$ cat config.mk
export PLATFORM = ihp-sg13g2
export DESIGN_NAME = led_pulse_stretcher
export DESIGN_NICKNAME = d
export VERILOG_FILES = /design/src/rtl/led_pulse_stretcher_pkg.sv /design/src/rtl/led_pulse_stretcher_sat_updown_counter.sv /design/src/rtl/led_pulse_stretcher.sv
export SDC_FILE = /design/constraint.sdc
export NUM_CORES = 1
export LEC_CHECK = 0
export BUFFER_PORTS_ARGS = -buffer_cell sg13g2_buf_4
export CAP_MARGIN = 20
export CELL_PAD_IN_SITES_DETAIL_PLACEMENT = 1
export CELL_PAD_IN_SITES_GLOBAL_PLACEMENT = 1
export CORE_UTILIZATION = 34
export DETAILED_ROUTE_END_ITERATION = 12
export PLACE_DENSITY = 0.6
export SYNTH_ARGS = -nofsm -noshare
export SYNTH_HDL_FRONTEND = slang
export SYNTH_SLANG_ARGS = --single-unit
$ cat constraint.sdc
create_clock -name clk -period 1.8 [get_ports clk]
set_input_delay 0.27 -clock clk [delete_from_list [all_inputs] [get_ports clk]]
set_output_delay 0.27 -clock clk [all_outputs]
set_load 0.01 [all_outputs]
$ cat src/rtl/led_pulse_stretcher_pkg.sv
// Shared definitions for the LED pulse stretcher: FSM state encoding and
// duration-counter width.
package led_pulse_stretcher_pkg;

  localparam int unsigned DUR_W = 24;

  typedef enum logic [1:0] {
    ST_IDLE = 2'd0,
    ST_ON   = 2'd1,
    ST_OFF  = 2'd2
  } state_t;

endpackage

$ cat src/rtl/led_pulse_stretcher_sat_updown_counter.sv
// Saturating up/down counter: holds at all-ones on increment and at zero on
// decrement; a simultaneous inc and dec leaves the count unchanged.
module sat_updown_counter #(
  parameter int unsigned W = 4
) (
  input  logic         clk,
  input  logic         rst,
  input  logic         inc,
  input  logic         dec,
  output logic [W-1:0] count,
  output logic         sat
);

  assign sat = &count;

  always_ff @(posedge clk) begin
    if (rst) begin
      count <= '0;
    end else if (inc && !dec && !sat) begin
      count <= count + W'(1);
    end else if (dec && !inc && (count != '0)) begin
      count <= count - W'(1);
    end
  end

endmodule

$ cat src/rtl/led_pulse_stretcher.sv
// Stretches single-cycle event strobes into fixed-length LED blinks with a
// mandatory off gap; events arriving mid-blink are queued in a pending counter.
module led_pulse_stretcher
  import led_pulse_stretcher_pkg::*;
#(
  parameter int unsigned ON_CYCLES  = 5000000,
  parameter int unsigned OFF_CYCLES = 5000000,
  parameter int unsigned PEND_W     = 4
) (
  input  logic              clk,
  input  logic              rst,
  input  logic              pulse_in,
  output logic              led,
  output logic              busy,
  output logic [PEND_W-1:0] pending,
  output logic              overflow
);

  localparam logic [DUR_W-1:0] ON_LAST  = DUR_W'(ON_CYCLES - 1);
  localparam logic [DUR_W-1:0] OFF_LAST = DUR_W'(OFF_CYCLES - 1);

  state_t           state, state_d;
  logic [DUR_W-1:0] dur;
  logic             on_last, off_last, pend_nz;
  logic             inc, dec, sat;
  logic             led_d, busy_d, overflow_d;

  assign on_last  = (state == ST_ON)  && (dur == ON_LAST);
  assign off_last = (state == ST_OFF) && (dur == OFF_LAST);
  assign pend_nz  = |pending;

  // State register, duration counter and registered outputs.
  always_ff @(posedge clk) begin
    if (rst) begin
      state    <= ST_IDLE;
      dur      <= '0;
      led      <= 1'b0;
      busy     <= 1'b0;
      overflow <= 1'b0;
    end else begin
      state    <= state_d;
      dur      <= ((state_d != state) || (state_d == ST_IDLE)) ? '0 : dur + DUR_W'(1);
      led      <= led_d;
      busy     <= busy_d;
      overflow <= overflow_d;
    end
  end

  always_comb begin
    state_d = state;
    unique case (state)
      ST_IDLE: if (pulse_in) state_d = ST_ON;
      ST_ON:   if (on_last)  state_d = ST_OFF;
      ST_OFF:  if (off_last) state_d = (pend_nz || pulse_in) ? ST_ON : ST_IDLE;
      default: state_d = ST_IDLE;
    endcase
  end

  // On the last OFF cycle with nothing pending, a strobe starts the next blink
  // directly instead of passing through the counter.
  always_comb begin
    inc = pulse_in && ((state == ST_ON) ||
                       ((state == ST_OFF) && (!off_last || pend_nz)));
    dec = off_last && pend_nz;
  end

  // IDLE is only reachable with pending at zero, so busy follows the next state.
  always_comb begin
    led_d      = (state_d == ST_ON);
    busy_d     = (state_d != ST_IDLE);
    overflow_d = inc && !dec && sat;
  end

  sat_updown_counter #(
    .W(PEND_W)
  ) u_pending (
    .clk  (clk),
    .rst  (rst),
    .inc  (inc),
    .dec  (dec),
    .count(pending),
    .sat  (sat)
  );

endmodule

# Word-level counts from Yosys, hierarchy flattened
# Index checks and enable logic that the tools add are counted.
classes:
  magnitude_cmp: 0
  bitwise: 0
  n_reduce_logical: 26
  multipliers: 0
  n_mux: 7
  n_eq_ne: 5
  n_addsub: 3
  n_div: 0
  shift: 0
ops:
  columns: ["operator", "n"]
  rows:
  - ["adder 24 x 1 -> 24 bit, second input constant", 1]
  - ["== test 24 x 23 -> 1 bit, second input constant", 1]
  - ["logical AND 1 bit", 10]
  - ["2-to-1 mux 4 bit", 2]
  - ["2-to-1 mux 2 bit", 3]
  - ["case mux 2 bit (3 select lines)", 1]
  - ["adder 4 x 1 -> 4 bit, second input constant", 1]
  - ["== test 2 x 1 -> 1 bit, second input constant", 2]
  - ["zero test 1 bit", 4]
  - ["zero test 2 bit", 2]
  - ["logical OR 1 bit", 4]
  - ["AND reduction 4 bit", 1]
  - ["nonzero test 2 bit", 2]
  - ["nonzero test 4 bit", 1]
  - ["OR reduction 4 bit", 1]
  - ["subtractor 4 x 1 -> 4 bit, second input constant", 1]
  - ["== test 2 bit, second input constant", 1]
  - ["inequality test 2 bit", 1]
  - ["OR reduction 2 bit", 1]
  - ["2-to-1 mux 1 bit", 1]
word_totals:
  latchBits: 0
  reg_bits: 33
  out_inout_bits: 7
  word_cells: 47
  ram_bits: 0
  rom_bits: 0
  input_bits: 3
  memories: 0

# Logic depth before layout (Yosys ltp)
# Gate-level depths: netlist of the first run.
logic_depth:
  depth_word: 12
  depth_mapped: 7
  depth_no_buf: 6

# Hierarchy
# Synthesis of the first run repeated with hierarchy kept, for this count alone.
hier_totals:
  cells_unflattened: 186
  hier_area_um2: 3246.0
by_module_without_submodules:
  columns: ["mod", "cells_per_inst", "area_each_um2", "seq_area_each_um2", "n_inst"]
  rows:
  - ["led_pulse_stretcher", 143, 2629.1, 1371.7, 1]
  - ["sat_updown_counter", 43, 616.9, 196.0, 1]

# Worst setup path before layout of the first run
# No wires, ideal clock.
synth_timing:
  path_type: "flip-flop to flip-flop"
  startpoint: "register dur[16]"
  endpoint: "register u_pending.count[2]"
  required_time_ps: 1662
  arrival_time_ps: 1208
  synth_period_minus_slack_ps: 1346
  stages_incl_launch_ff: 7
  setup_slack_ps: 454
  path_cell_list: "dfrbpq_1 > nor4_2 > nand4_1 > nor4_2 > nand4_1 > xor2_1 > a221oi_1"
synth_between:
  elab_chain_cells: 11
  word_cells_on_any_way: 16
synth_lines:
  columns: ["item", "line", "rtl"]
  rows:
  - ["from (decl)", "led_pulse_stretcher.sv:23", "logic [DUR_W-1:0] dur;"]
  - ["from (signal assigned)", "led_pulse_stretcher.sv:42", "dur <= ((state_d != state) || (state_d == ST_IDLE)) ? '0 : dur + DUR_W'(1);"]
  - ["== test 24 x 23 -> 1 bit *", "led_pulse_stretcher.sv:29", "assign off_last = (state == ST_OFF) && (dur == OFF_LAST);"]
  - ["logical AND 1 bit *", "led_pulse_stretcher.sv:29", null]
  - ["zero test 1 bit", "led_pulse_stretcher.sv:63", "((state == ST_OFF) && (!off_last || pend_nz)));"]
  - ["logical OR 1 bit", "led_pulse_stretcher.sv:63", null]
  - ["logical AND 1 bit", "led_pulse_stretcher.sv:63", null]
  - ["logical OR 1 bit", "led_pulse_stretcher.sv:62", "inc = pulse_in && ((state == ST_ON) ||"]
  - ["logical AND 1 bit", "led_pulse_stretcher.sv:62", null]
  - ["zero test 1 bit", "led_pulse_stretcher_sat_updown_counter.sv:21", "end else if (dec && !inc && (count != '0)) begin"]
  - ["logical AND 1 bit (2 in series)", "led_pulse_stretcher_sat_updown_counter.sv:21", null]
  - ["nonzero test 2 bit (no source line)", null, null]
  - ["to (signal assigned)", "led_pulse_stretcher_sat_updown_counter.sv:20", "count <= count + W'(1);"]
  - ["to (signal assigned)", "led_pulse_stretcher_sat_updown_counter.sv:22", "count <= count - W'(1);"]
  - ["to (decl)", "led_pulse_stretcher_sat_updown_counter.sv:10", "output logic [W-1:0] count,"]
# Every way passes the cells marked *; elsewhere a longest branch is shown, timed or not.
# A chain may end at the register's enable or synchronous reset.

# Worst setup path in the final report of the first run
# Ends and elaborated chain as after synthesis.

==> flow_metrics.py, run 1 <==
metrics = {
    "floorplanning": {
        "design.core.area_um2": 9120,
        "io_pins": 10,
        "initial_core_util_pct": 35.0,
        "chipWidth_um": 132,
        "floorplan.tapcells": 0,
        "chipHeight_um": 132,
        "die_area_um2": 17400,
        "row_count": 25,
    },
    "route": {
        "routed-via-count": 1329,
        "drcViolationCount": 0,
        "drt_pass1_iterations": 4,
        "postRouteAntennaNets": 0,
        "route.detailed.wl_per_inst_um": 19.8,
        "viasPerCell": 5.45,
        "route.final.wire_length_um": 4830,
        "drt_iter0_drc": 29,
    },
    "worst_setup_path": {
        "cp.buffers_inverters": 0,
        "arrival_ns": 1.63,
        "reg2reg_from": "dur[16]",
        "crit_path_end": "u_pending.count[2]",
        "timing.critical_path.slowest_cell_delay_ns": 0.33,
        "timing.critical_path.from": "dur[16]",
        "cp_dominant_cell_by_count": "sg13g2_nor4_2",
        "reg2reg_to": "u_pending.count[2]",
        "critical_path.startpoint_type": "flop",
        "critical_path_depth": 6,
        "ff2ff_setup_slack_ns": 0.25,
        "data_required_time_at_the_worst_endpoint_ns": 1.88,
        "cpMaxStageDelayCell": "sg13g2_nor4_2",
        "timing.critical_path.to_type": "flop",
        "critical-path-top-delay-family": "simple AND/OR/NAND/NOR gates",
        "worst-r2r-cell-count": 6,
        "crit_chain": "nor4_2 > nand4_1 > nor4_2 > o21ai_1 > a21o_1 > a221oi_1",
        "cp_max_fo": 6,
        "crit_type": "flop to flop",
    },
    "timing": {
        "drv_fanout": 0,
        "period_share_pct": 85.9,
        "setup_viol": 0,
        "final_hold_viol_count": 0,
        "fin_crit_ns": 1.55,
        "grt_setup_unrepaired": "false",
        "max_slew.worst_pin.slew_ns": 0.318,
        "drv_slew": 0,
        "fin_setup_tns_ns": 0,
        "timing.slew.headroom_pct": 87.3,
        "max_freq_ghz": 0.647,
        "final.setup_skew_ns": 0.00398,
        "post-route-worst-setup-slack_ns": 0.254,
    },
    "power": {
        "power.share.combinational_pct": 4.3,
        "seqPwrFrac_pct": 70.7,
        "max-vdd-ir-drop_mv": 2.38,
        "internal_power_w": 0.00118,
        "clk_pwr_share_pct": 25.0,
        "netSwitchingPower_w": 0.000207,
        "cellPowerDensity_nw_per_um2": 380,
        "power_switching_share_pct": 14.9,
        "power.static_leakage_nw": 332,
    },
    "synthesis": {
        "post_synth_main_area_contributors": "sg13g2_dfrbpq_1, sg13g2_nor2_1, sg13g2_xor2_1",
        "netlist-cell-type-count": 32,
        "synth_seq_cells": 32,
        "avgSynthCellArea_um2": 16.5,
        "netlist_area_before_placement_um2": 3190,
        "syn_inst": 194,
        "ys_seq_area_share_pct": 49.1,
        "netlist.area_leader.share_pct": 49.1,
        "synth_area_leader_cell": "sg13g2_dfrbpq_1",
        "synth.yosys.warnings": 1,
    },
    "placement": {
        "place.detailed.instances": 235,
        "gp_congestion": 0.436,
        "count_of_input_and_output_buffers": 9,
        "dp.final_hpwl_um": 3720,
        "placement.setup.worst_slack_ns": 0.265,
    },
    "global_route": {
        "grt_first_pass_wirelength_um": 8320,
        "antenna_found_initial": 0,
        "gr-total-overflow": 0,
        "grt_start_max_net_pins": 9,
        "grt_usage_pct": 4.33,
        "via_count_of_the_first_global_routing_pass": 1442,
    },
    "clocking": {
        "post_cts.repair.setup_buffers": 0,
        "cts_bufs_inserted": 9,
        "clk_latency_ns": 0.22,
        "clkTransAtPathRegs_ns": 0.04,
        "cts_tree": "done",
        "clock_sinks": 32,
        "postCtsResizedCells": 0,
        "cts_htree_levels": 3,
        "cts.hold.buffers_added": 0,
        "cts_root_buffer": "sg13g2_buf_4",
        "clock_tree.buffer_depth": 2,
    },
    "finish": {
        "filler_cell_count_in_the_final_layout": 656,
        "synthToLayoutAreaGrowth_pct": 14.3,
        "drive_above_1_share_pct": 9.43,
        "fin_cells": 244,
        "antenna_cells": 0,
        "fin_nets": 249,
    },
    "status": {
        "run_status": "finished clean",
    },
    "worst_hold_path": {
        "min-delay-path-class": "primary input to flop",
        "hp-start": "rst",
    },
    "job": {
        "max-cap-violations": 0,
    },
}
## cells in the mapped netlist
master and n:
sg13g2_mux2_1 1, sg13g2_buf_8 1, sg13g2_nand3_1 13, sg13g2_nor2b_1 1, sg13g2_buf_4 3, sg13g2_a221oi_1 1
sg13g2_inv_1 7, sg13g2_xor2_1 15, sg13g2_a21oi_1 10, sg13g2_tiehi 1, sg13g2_xnor2_1 8, sg13g2_nand2b_1 5
sg13g2_inv_2 1, sg13g2_and4_1 1, sg13g2_nand4_1 8, sg13g2_and2_1 2, sg13g2_or4_1 2, sg13g2_a21o_1 2
sg13g2_nand3b_1 1, sg13g2_nor2_1 30, sg13g2_nand2_1 17, sg13g2_and3_1 2, sg13g2_nor3_1 10, sg13g2_mux2_2 1
sg13g2_or3_1 1, sg13g2_buf_1 3, sg13g2_or4_2 1, sg13g2_nor4_1 4, sg13g2_o21ai_1 4, sg13g2_nor4_2 2
sg13g2_or2_1 4, sg13g2_dfrbpq_1 32
## cell type report
cell class | count | area, um2 | share of cell area, %
timing repair buffer | 17 | 189 | 5.17
multi-input combinational | 146 | 1480 | 40.6
sequential | 32 | 1570 | 43.0
inverter | 8 | 45.4 | 1.24
tie | 32 | 232 | 6.37
clock buffer | 9 | 131 | 3.58
## how the worst min path moves through the flow
stage	endpoint	slack, ns	cells after the start
2_1_floorplan	dur[5]	0.29	2
3_3_place_gp	dur[0]	0.31	1
3_5_place_dp	dur[0]	0.32	1
4_1_cts	dur[5]	0.20	2
5_1_grt	dur[5]	0.20	2
6_report	dur[5]	0.21	2
## metrics by stage
step           utilization (%)  hold slack, ns  power [W]  instance area, um2
2_1_floorplan                -           0.286    0.00103                3420
3_3_place_gp              38.6           0.309    0.00105                3520
3_5_place_dp              38.6           0.321    0.00105                3520
4_1_cts                   40.0           0.204    0.00140                3650
5_1_grt                   40.0           0.195    0.00144                3650
6_report                  40.0           0.210    0.00138                3650
## per-layer routing
layer	routed length [um]	GRT usage (%)	up-vias	part of all wire, %
Metal5	0	0	-	0
Metal3	2190	7.24	2	45
Metal4	14	0	0	0.29
Metal1	-	-	754	-
Metal2	2630	10.5	573	54
## registers in the layout, indices dropped and copies added, names as in the netlist
register and cells:
overflow 1, u_pending.count 4, busy 1, dur 24, state 2
## power groups by stage
stage	Combinational [W]	Sequential, W	Clock, W
2_1_floorplan	0.0000425	0.000989	0
3_3_place_gp	0.0000599	0.000990	0
3_5_place_dp	0.0000596	0.000990	0
4_1_cts	0.0000597	0.000979	0.000364
5_1_grt	0.0000678	0.000979	0.000395
6_report	0.0000594	0.000980	0.000346
## cells in the final DEF, fill, tap and decap left out, drive strengths merged, types with 2 or more instances in the layout
| cell | instances |
|---|---|
| and2 | 2 |
| nand3 | 13 |
| inv | 8 |
| nand4 | 8 |
| nor3 | 10 |
| tiehi | 32 |
| or2 | 4 |
| nand2b | 5 |
| xor2 | 15 |
| nor2 | 30 |
| mux2 | 2 |
| nor4 | 6 |
| buf | 26 |
| dfrbpq | 32 |
| o21ai | 4 |
| or4 | 3 |
| and3 | 2 |
| xnor2 | 8 |
| nand2 | 17 |
| a21oi | 10 |
| a21o | 2 |
## worst register-to-register path, stage by stage (launching register included)
cell	delay (ns)
sg13g2_dfrbpq_1	0.22
sg13g2_nor4_2	0.16
sg13g2_nand4_1	0.23
sg13g2_nor4_2	0.33
sg13g2_o21ai_1	0.23
sg13g2_a21o_1	0.15
sg13g2_a221oi_1	0.08
## cells by family (layout without fill, tap and decap cells)
| group | Yosys count | after routing | share of synthesized area (%) |
|---|---|---|---|
| AND/OR/NAND/NOR | 104 | 104 | 29.6 |
| XOR/XNOR | 23 | 23 | 10.5 |
| AO/OA/AOI/OAI | 17 | 17 | 5.23 |
| multiplexers | 2 | 2 | 1.19 |
| buffers and inverters | 15 | 34 | 4.21 |
| other | 1 | 32 | 0.227 |
| flip-flops | 32 | 32 | 49.1 |
(Power assumes the default switching activity.)
==> inputs of run 2 (changes only) <==
- CORE_MARGIN: not set -> 20
- RECOVER_POWER: not set -> 50
==> run 2 against run 1 <==
Hold slack got worse by 0.0079 ns. Sequential power barely moved. Clock power barely moved. Non-clock buffer count did not move. Critical path depth rose by 1. Total power fell by 0.14%. Critical path type unchanged. Highest routed layer unchanged.
==> flow_metrics.py, run 2 (synthesized netlist as in run 1, its figures left out) <==
metrics = {
    "timing": {
        "drv_fanout": 0,
        "drv_slew": 0,
        "max_slew.worst_pin.slew_ns": 0.292,
        "setup_viol": 0,
        "final_hold_viol_count": 0,
        "grt_setup_unrepaired": "false",
        "timing.slew.headroom_pct": 88.4,
        "final.setup_skew_ns": 0.00581,
        "fin_setup_tns_ns": 0,
        "fin_crit_ns": 1.60,
        "max_freq_ghz": 0.624,
        "period_share_pct": 89.0,
    },
    "worst_setup_path": {
        "reg2reg_from": "dur[16]",
        "ff2ff_setup_slack_ns": 0.20,
        "worst-r2r-cell-count": 7,
        "timing.critical_path.from": "dur[16]",
        "timing.critical_path.to_type": "flop",
        "crit_path_end": "busy",
        "cp_max_fo": 5,
        "data_required_time_at_the_worst_endpoint_ns": 1.91,
        "crit_type": "flop to flop",
        "arrival_ns": 1.71,
        "critical_path.startpoint_type": "flop",
        "reg2reg_to": "busy",
    },
    "route": {
        "routed-via-count": 1411,
        "route.detailed.wl_per_inst_um": 22.7,
        "route.final.wire_length_um": 5530,
        "wl_metal4_um": 54,
        "viasPerCell": 5.78,
        "drt_pass1_iterations": 4,
        "metal3RoutedLength_um": 2390,
        "routedLengthmetal2_um": 3080,
        "postRouteAntennaNets": 0,
        "drt_iter0_drc": 94,
        "drcViolationCount": 0,
    },
    "floorplanning": {
        "chipWidth_um": 137,
        "floorplan.tapcells": 0,
        "die_area_um2": 18700,
        "io_pins": 10,
        "row_count": 24,
        "design.core.area_um2": 8750,
        "chipHeight_um": 137,
        "initial_core_util_pct": 36.5,
    },
    "finish": {
        "drive_above_1_share_pct": 6.15,
        "synthToLayoutAreaGrowth_pct": 13.2,
        "largestRegisters": "dur x24, u_pending.count x4, state x2",
        "most-common-layout-cells": "sg13g2_dfrbpq_1, sg13g2_tiehi, sg13g2_nor2_1, sg13g2_nand2_1, sg13g2_xor2_1",
        "filler_cell_count_in_the_final_layout": 632,
        "register_area_um2": 1570,
        "registers.top_by_ff_count": "dur",
        "antenna_cells": 0,
        "fin_nets": 249,
        "fin_cells": 244,
        "multi_input_comb_area_um2": 1470,
        "largest_register_ff_count": 24,
    },
    "clocking": {
        "clk_latency_ns": 0.22,
        "clock_sinks": 32,
        "cts_tree": "done",
        "cts_htree_levels": 3,
        "cts_bufs_inserted": 9,
        "cts.hold.buffers_added": 0,
        "clkTransAtPathRegs_ns": 0.04,
        "clock_tree.buffer_depth": 2,
        "cts_root_buffer": "sg13g2_buf_4",
        "post_cts.repair.setup_buffers": 0,
        "postCtsResizedCells": 0,
    },
    "placement": {
        "gp_congestion": 0.480,
        "dp.final_hpwl_um": 4280,
        "place.detailed.instances": 235,
        "count_of_input_and_output_buffers": 9,
    },
    "power": {
        "seqPwrFrac_pct": 70.8,
        "max-vdd-ir-drop_mv": 2.35,
        "cellPowerDensity_nw_per_um2": 383,
        "power_switching_share_pct": 15.0,
        "netSwitchingPower_w": 0.000208,
        "power.share.combinational_pct": 4.3,
        "power.static_leakage_nw": 305,
        "internal_power_w": 0.00118,
        "clk_pwr_share_pct": 25.0,
    },
    "global_route": {
        "grt_usage_pct": 4.31,
        "gr-total-overflow": 0,
        "grt_start_max_net_pins": 9,
        "via_count_of_the_first_global_routing_pass": 1543,
        "antenna_found_initial": 0,
        "grt_first_pass_wirelength_um": 9170,
    },
    "worst_hold_path": {
        "min-delay-path-class": "primary input to flop",
        "hp-start": "rst",
        "hold_depth": 2,
    },
    "job": {
        "max-cap-violations": 0,
    },
    "status": {
        "run_status": "finished clean",
    },
}
## run 2: layout make-up
class / count / area share [%]
clock buffer: 9 / 3.61
inverter: 8 / 1.26
multi-input combinational: 146 / 40.7
sequential: 32 / 43.4
tie: 32 / 6.43
timing repair buffer: 17 / 4.62
## run 2: through the flow
| stage | hold slack [ns] | area (um2) | worst slack, ns | utilization (%) | total power [W] |
|---|---|---|---|---|---|
| after global routing | 0.185 | 3610 | 0.0470 | 41.3 | 0.00144 |
| after detailed placement | 0.329 | 3520 | 0.250 | 40.2 | 0.00105 |
| after CTS | 0.195 | 3650 | 0.218 | 41.7 | 0.00140 |
| final | 0.202 | 3610 | 0.199 | 41.3 | 0.00138 |
| after global placement | 0.305 | 3520 | 0.309 | 40.2 | 0.00105 |
| after floorplan | 0.286 | 3420 | 0.454 | - | 0.00103 |
## run 2: power by group through the flow
stage          sequential, W  combinational [W]  clock, W
2_1_floorplan       0.000989          0.0000425         0
3_3_place_gp        0.000989          0.0000599         0
3_5_place_dp        0.000990          0.0000613         0
4_1_cts             0.000979          0.0000614  0.000360
5_1_grt             0.000978          0.0000672  0.000390
6_report            0.000979          0.0000593  0.000345
## run 2: worst min path at each step
stage | to | slack, ns
finish | u_pending.count[3] | 0.20
global route | u_pending.count[3] | 0.19
CTS | u_pending.count[3] | 0.20
detailed placement | dur[19] | 0.33
global placement | dur[0] | 0.31
floorplan | dur[5] | 0.29
## run 2: worst max-delay path, cell delays in order, from the launching register on
cell and delay, ns:
sg13g2_dfrbpq_1 0.21, sg13g2_nor4_1 0.17, sg13g2_nand4_1 0.22, sg13g2_nor4_2 0.29, sg13g2_buf_1 0.17, sg13g2_mux2_2 0.19, sg13g2_nor3_1 0.12, sg13g2_or2_1 0.11
## run 2: metal layers
metal   vias to the layer above  track usage (%)  share of wire (%)
Metal4                        0                0               0.98
Metal2                      647             11.3                 56
Metal5                        -                0                  0
Metal3                       14             6.53                 43
Metal1                      750                -                  -
==> inputs of run 3 (changes only) <==
==> constraint.sdc (replaced) <==
create_clock -name clk -period 1.8 [get_ports clk]
set_input_delay 0 -clock clk [delete_from_list [all_inputs] [get_ports clk]]
set_output_delay 0 -clock clk [all_outputs]
set_load 0.01 [all_outputs]
==> run 3 against run 2 <==
Hold slack lost 0.12 ns. Clock power is essentially flat. Combinational power grew 2%. Critical path type unchanged. Clock skew shrank 0.0015 ns. Largest cell class unchanged. Sequential share of layout area shrank 0.20 points. Via count grew 0.99%.
==> flow_metrics.py, run 3 (synthesized netlist as in run 1, its figures left out) <==
metrics = {
    "clocking": {
        "clkTransAtPathRegs_ns": 0.04,
        "cts.hold.buffers_added": 1,
        "clk_latency_ns": 0.22,
        "cts_tree": "done",
        "cts_htree_levels": 3,
        "post_cts.repair.setup_buffers": 0,
        "cts_root_buffer": "sg13g2_buf_4",
        "cts_bufs_inserted": 9,
        "clock_tree.buffer_depth": 2,
        "clock_sinks": 32,
        "postCtsResizedCells": 0,
    },
    "finish": {
        "drive_above_1_share_pct": 6.12,
        "fin_cells": 245,
        "antenna_cells": 0,
        "most-common-layout-cells": "sg13g2_dfrbpq_1, sg13g2_tiehi, sg13g2_nor2_1, sg13g2_nand2_1, sg13g2_xor2_1",
        "largestRegisters": "dur x24, u_pending.count x4, state x2",
        "synthToLayoutAreaGrowth_pct": 13.8,
        "fin_nets": 250,
        "largest_register_ff_count": 24,
        "filler_cell_count_in_the_final_layout": 630,
        "registers.top_by_ff_count": "dur",
    },
    "timing": {
        "fin_setup_tns_ns": 0,
        "period_share_pct": 88.3,
        "max_freq_ghz": 0.629,
        "drv_slew": 0,
        "drv_fanout": 0,
        "grt_setup_unrepaired": "false",
        "fin_crit_ns": 1.59,
        "setup_viol": 0,
        "max_slew.worst_pin.slew_ns": 0.284,
        "timing.slew.headroom_pct": 88.7,
        "final.setup_skew_ns": 0.00433,
        "final_hold_viol_count": 0,
    },
    "worst_hold_path": {
        "min-delay-path-class": "primary input to flop",
    },
    "placement": {
        "gp_congestion": 0.480,
        "count_of_input_and_output_buffers": 9,
        "dp.final_hpwl_um": 4280,
        "place.detailed.instances": 235,
    },
    "global_route": {
        "grt_first_pass_wirelength_um": 9170,
        "gr-total-overflow": 0,
        "antenna_found_initial": 0,
        "grt_usage_pct": 4.31,
        "via_count_of_the_first_global_routing_pass": 1552,
        "grt_start_max_net_pins": 9,
    },
    "job": {
        "max-cap-violations": 0,
    },
    "route": {
        "drt_iter0_drc": 78,
        "viasPerCell": 5.82,
        "drt_pass1_iterations": 4,
        "route.final.wire_length_um": 5520,
        "wl_metal4_um": 33,
        "routedLengthmetal2_um": 3060,
        "metal3RoutedLength_um": 2430,
        "routed-via-count": 1425,
        "drcViolationCount": 0,
        "postRouteAntennaNets": 0,
        "route.detailed.wl_per_inst_um": 22.5,
    },
    "power": {
        "cellPowerDensity_nw_per_um2": 382,
        "power_switching_share_pct": 15.2,
        "netSwitchingPower_w": 0.000210,
        "power.static_leakage_nw": 305,
        "seqPwrFrac_pct": 70.6,
        "max-vdd-ir-drop_mv": 2.35,
        "internal_power_w": 0.00118,
        "power.share.combinational_pct": 4.4,
        "clk_pwr_share_pct": 25.1,
    },
    "worst_setup_path": {
        "data_required_time_at_the_worst_endpoint_ns": 1.91,
        "crit_type": "flop to flop",
        "critical_path.startpoint_type": "flop",
        "arrival_ns": 1.70,
        "crit_chain": "nor4_1 > nand4_1 > nor4_2 > buf_1 > mux2_2 > nor3_1 > or2_1",
        "timing.critical_path.slowest_cell_delay_ns": 0.29,
        "cp_max_fo": 5,
        "cpMaxStageDelayCell": "sg13g2_nor4_2",
        "timing.critical_path.to_type": "flop",
    },
    "floorplanning": {
        "chipHeight_um": 137,
        "design.core.area_um2": 8750,
        "chipWidth_um": 137,
        "initial_core_util_pct": 36.5,
        "die_area_um2": 18700,
        "row_count": 24,
        "floorplan.tapcells": 0,
        "io_pins": 10,
    },
    "status": {
        "run_status": "finished clean",
    },
}
-- run 3: changes by cell type in the layout (fill, tap and decap cells not counted), sizes merged --
| cell | change |
|---|---|
| dlygate4sd3 | +1 |
-- run 3: power groups by stage --
| stage | registers, W | clock network [W] | logic, W |
|---|---|---|---|
| 5_1_grt | 0.000978 | 0.000390 | 0.0000686 |
| 2_1_floorplan | 0.000989 | 0 | 0.0000425 |
| 4_1_cts | 0.000979 | 0.000360 | 0.0000628 |
| 6_report | 0.000979 | 0.000348 | 0.0000605 |
| 3_3_place_gp | 0.000989 | 0 | 0.0000599 |
| 3_5_place_dp | 0.000990 | 0 | 0.0000613 |
-- run 3: area by class of cell --
class | count | area, um2 | area share [%]
tie cells | 32 | 232 | 6.40
inverters | 8 | 45.4 | 1.25
multi-input cells | 146 | 1470 | 40.5
repair buffers | 18 | 183 | 5.05
clock buffers | 9 | 131 | 3.60
flip-flops and latches | 32 | 1570 | 43.2
-- run 3: routing by layer --
layer / vias to the layer above / part of all wire (%) / GRT usage [%]
Metal1: 755 / - / -
Metal2: 656 / 55 / 11.3
Metal3: 14 / 44 / 6.57
Metal4: 0 / 0.60 / 0
Metal5: - / 0 / 0
-- run 3: path summary, 6_finish.rpt --
check	from	depth (start not counted)	end	slack, ns
max reg2reg	dur[16]	7	busy	0.21
min reg2reg	dur[5]	2	dur[5]	0.34
max	dur[16]	7	busy	0.21
min	pulse_in	4	u_pending.count[1]	0.08
-- run 3: per-stage QoR --
| stage | setup WS, ns | total power (W) | util, % | instance area [um2] | hold slack, ns |
|---|---|---|---|---|---|
| 2_1_floorplan | 0.454 | 0.00103 | - | 3420 | 0.152 |
| 3_3_place_gp | 0.309 | 0.00105 | 40.2 | 3520 | 0.165 |
| 3_5_place_dp | 0.250 | 0.00105 | 40.2 | 3520 | 0.167 |
| 4_1_cts | 0.218 | 0.00140 | 41.9 | 3660 | 0.0754 |
| 5_1_grt | 0.0470 | 0.00144 | 41.5 | 3630 | 0.0905 |
| 6_report | 0.210 | 0.00139 | 41.5 | 3630 | 0.0785 |
-- run 3: worst max-delay path: cells and delay by family (launching register included) --
kind	cells	cell delay [ns]
buffers and inverters	1	0.17
DFF	1	0.21
muxes	1	0.19
and+or+nand+nor	5	0.91
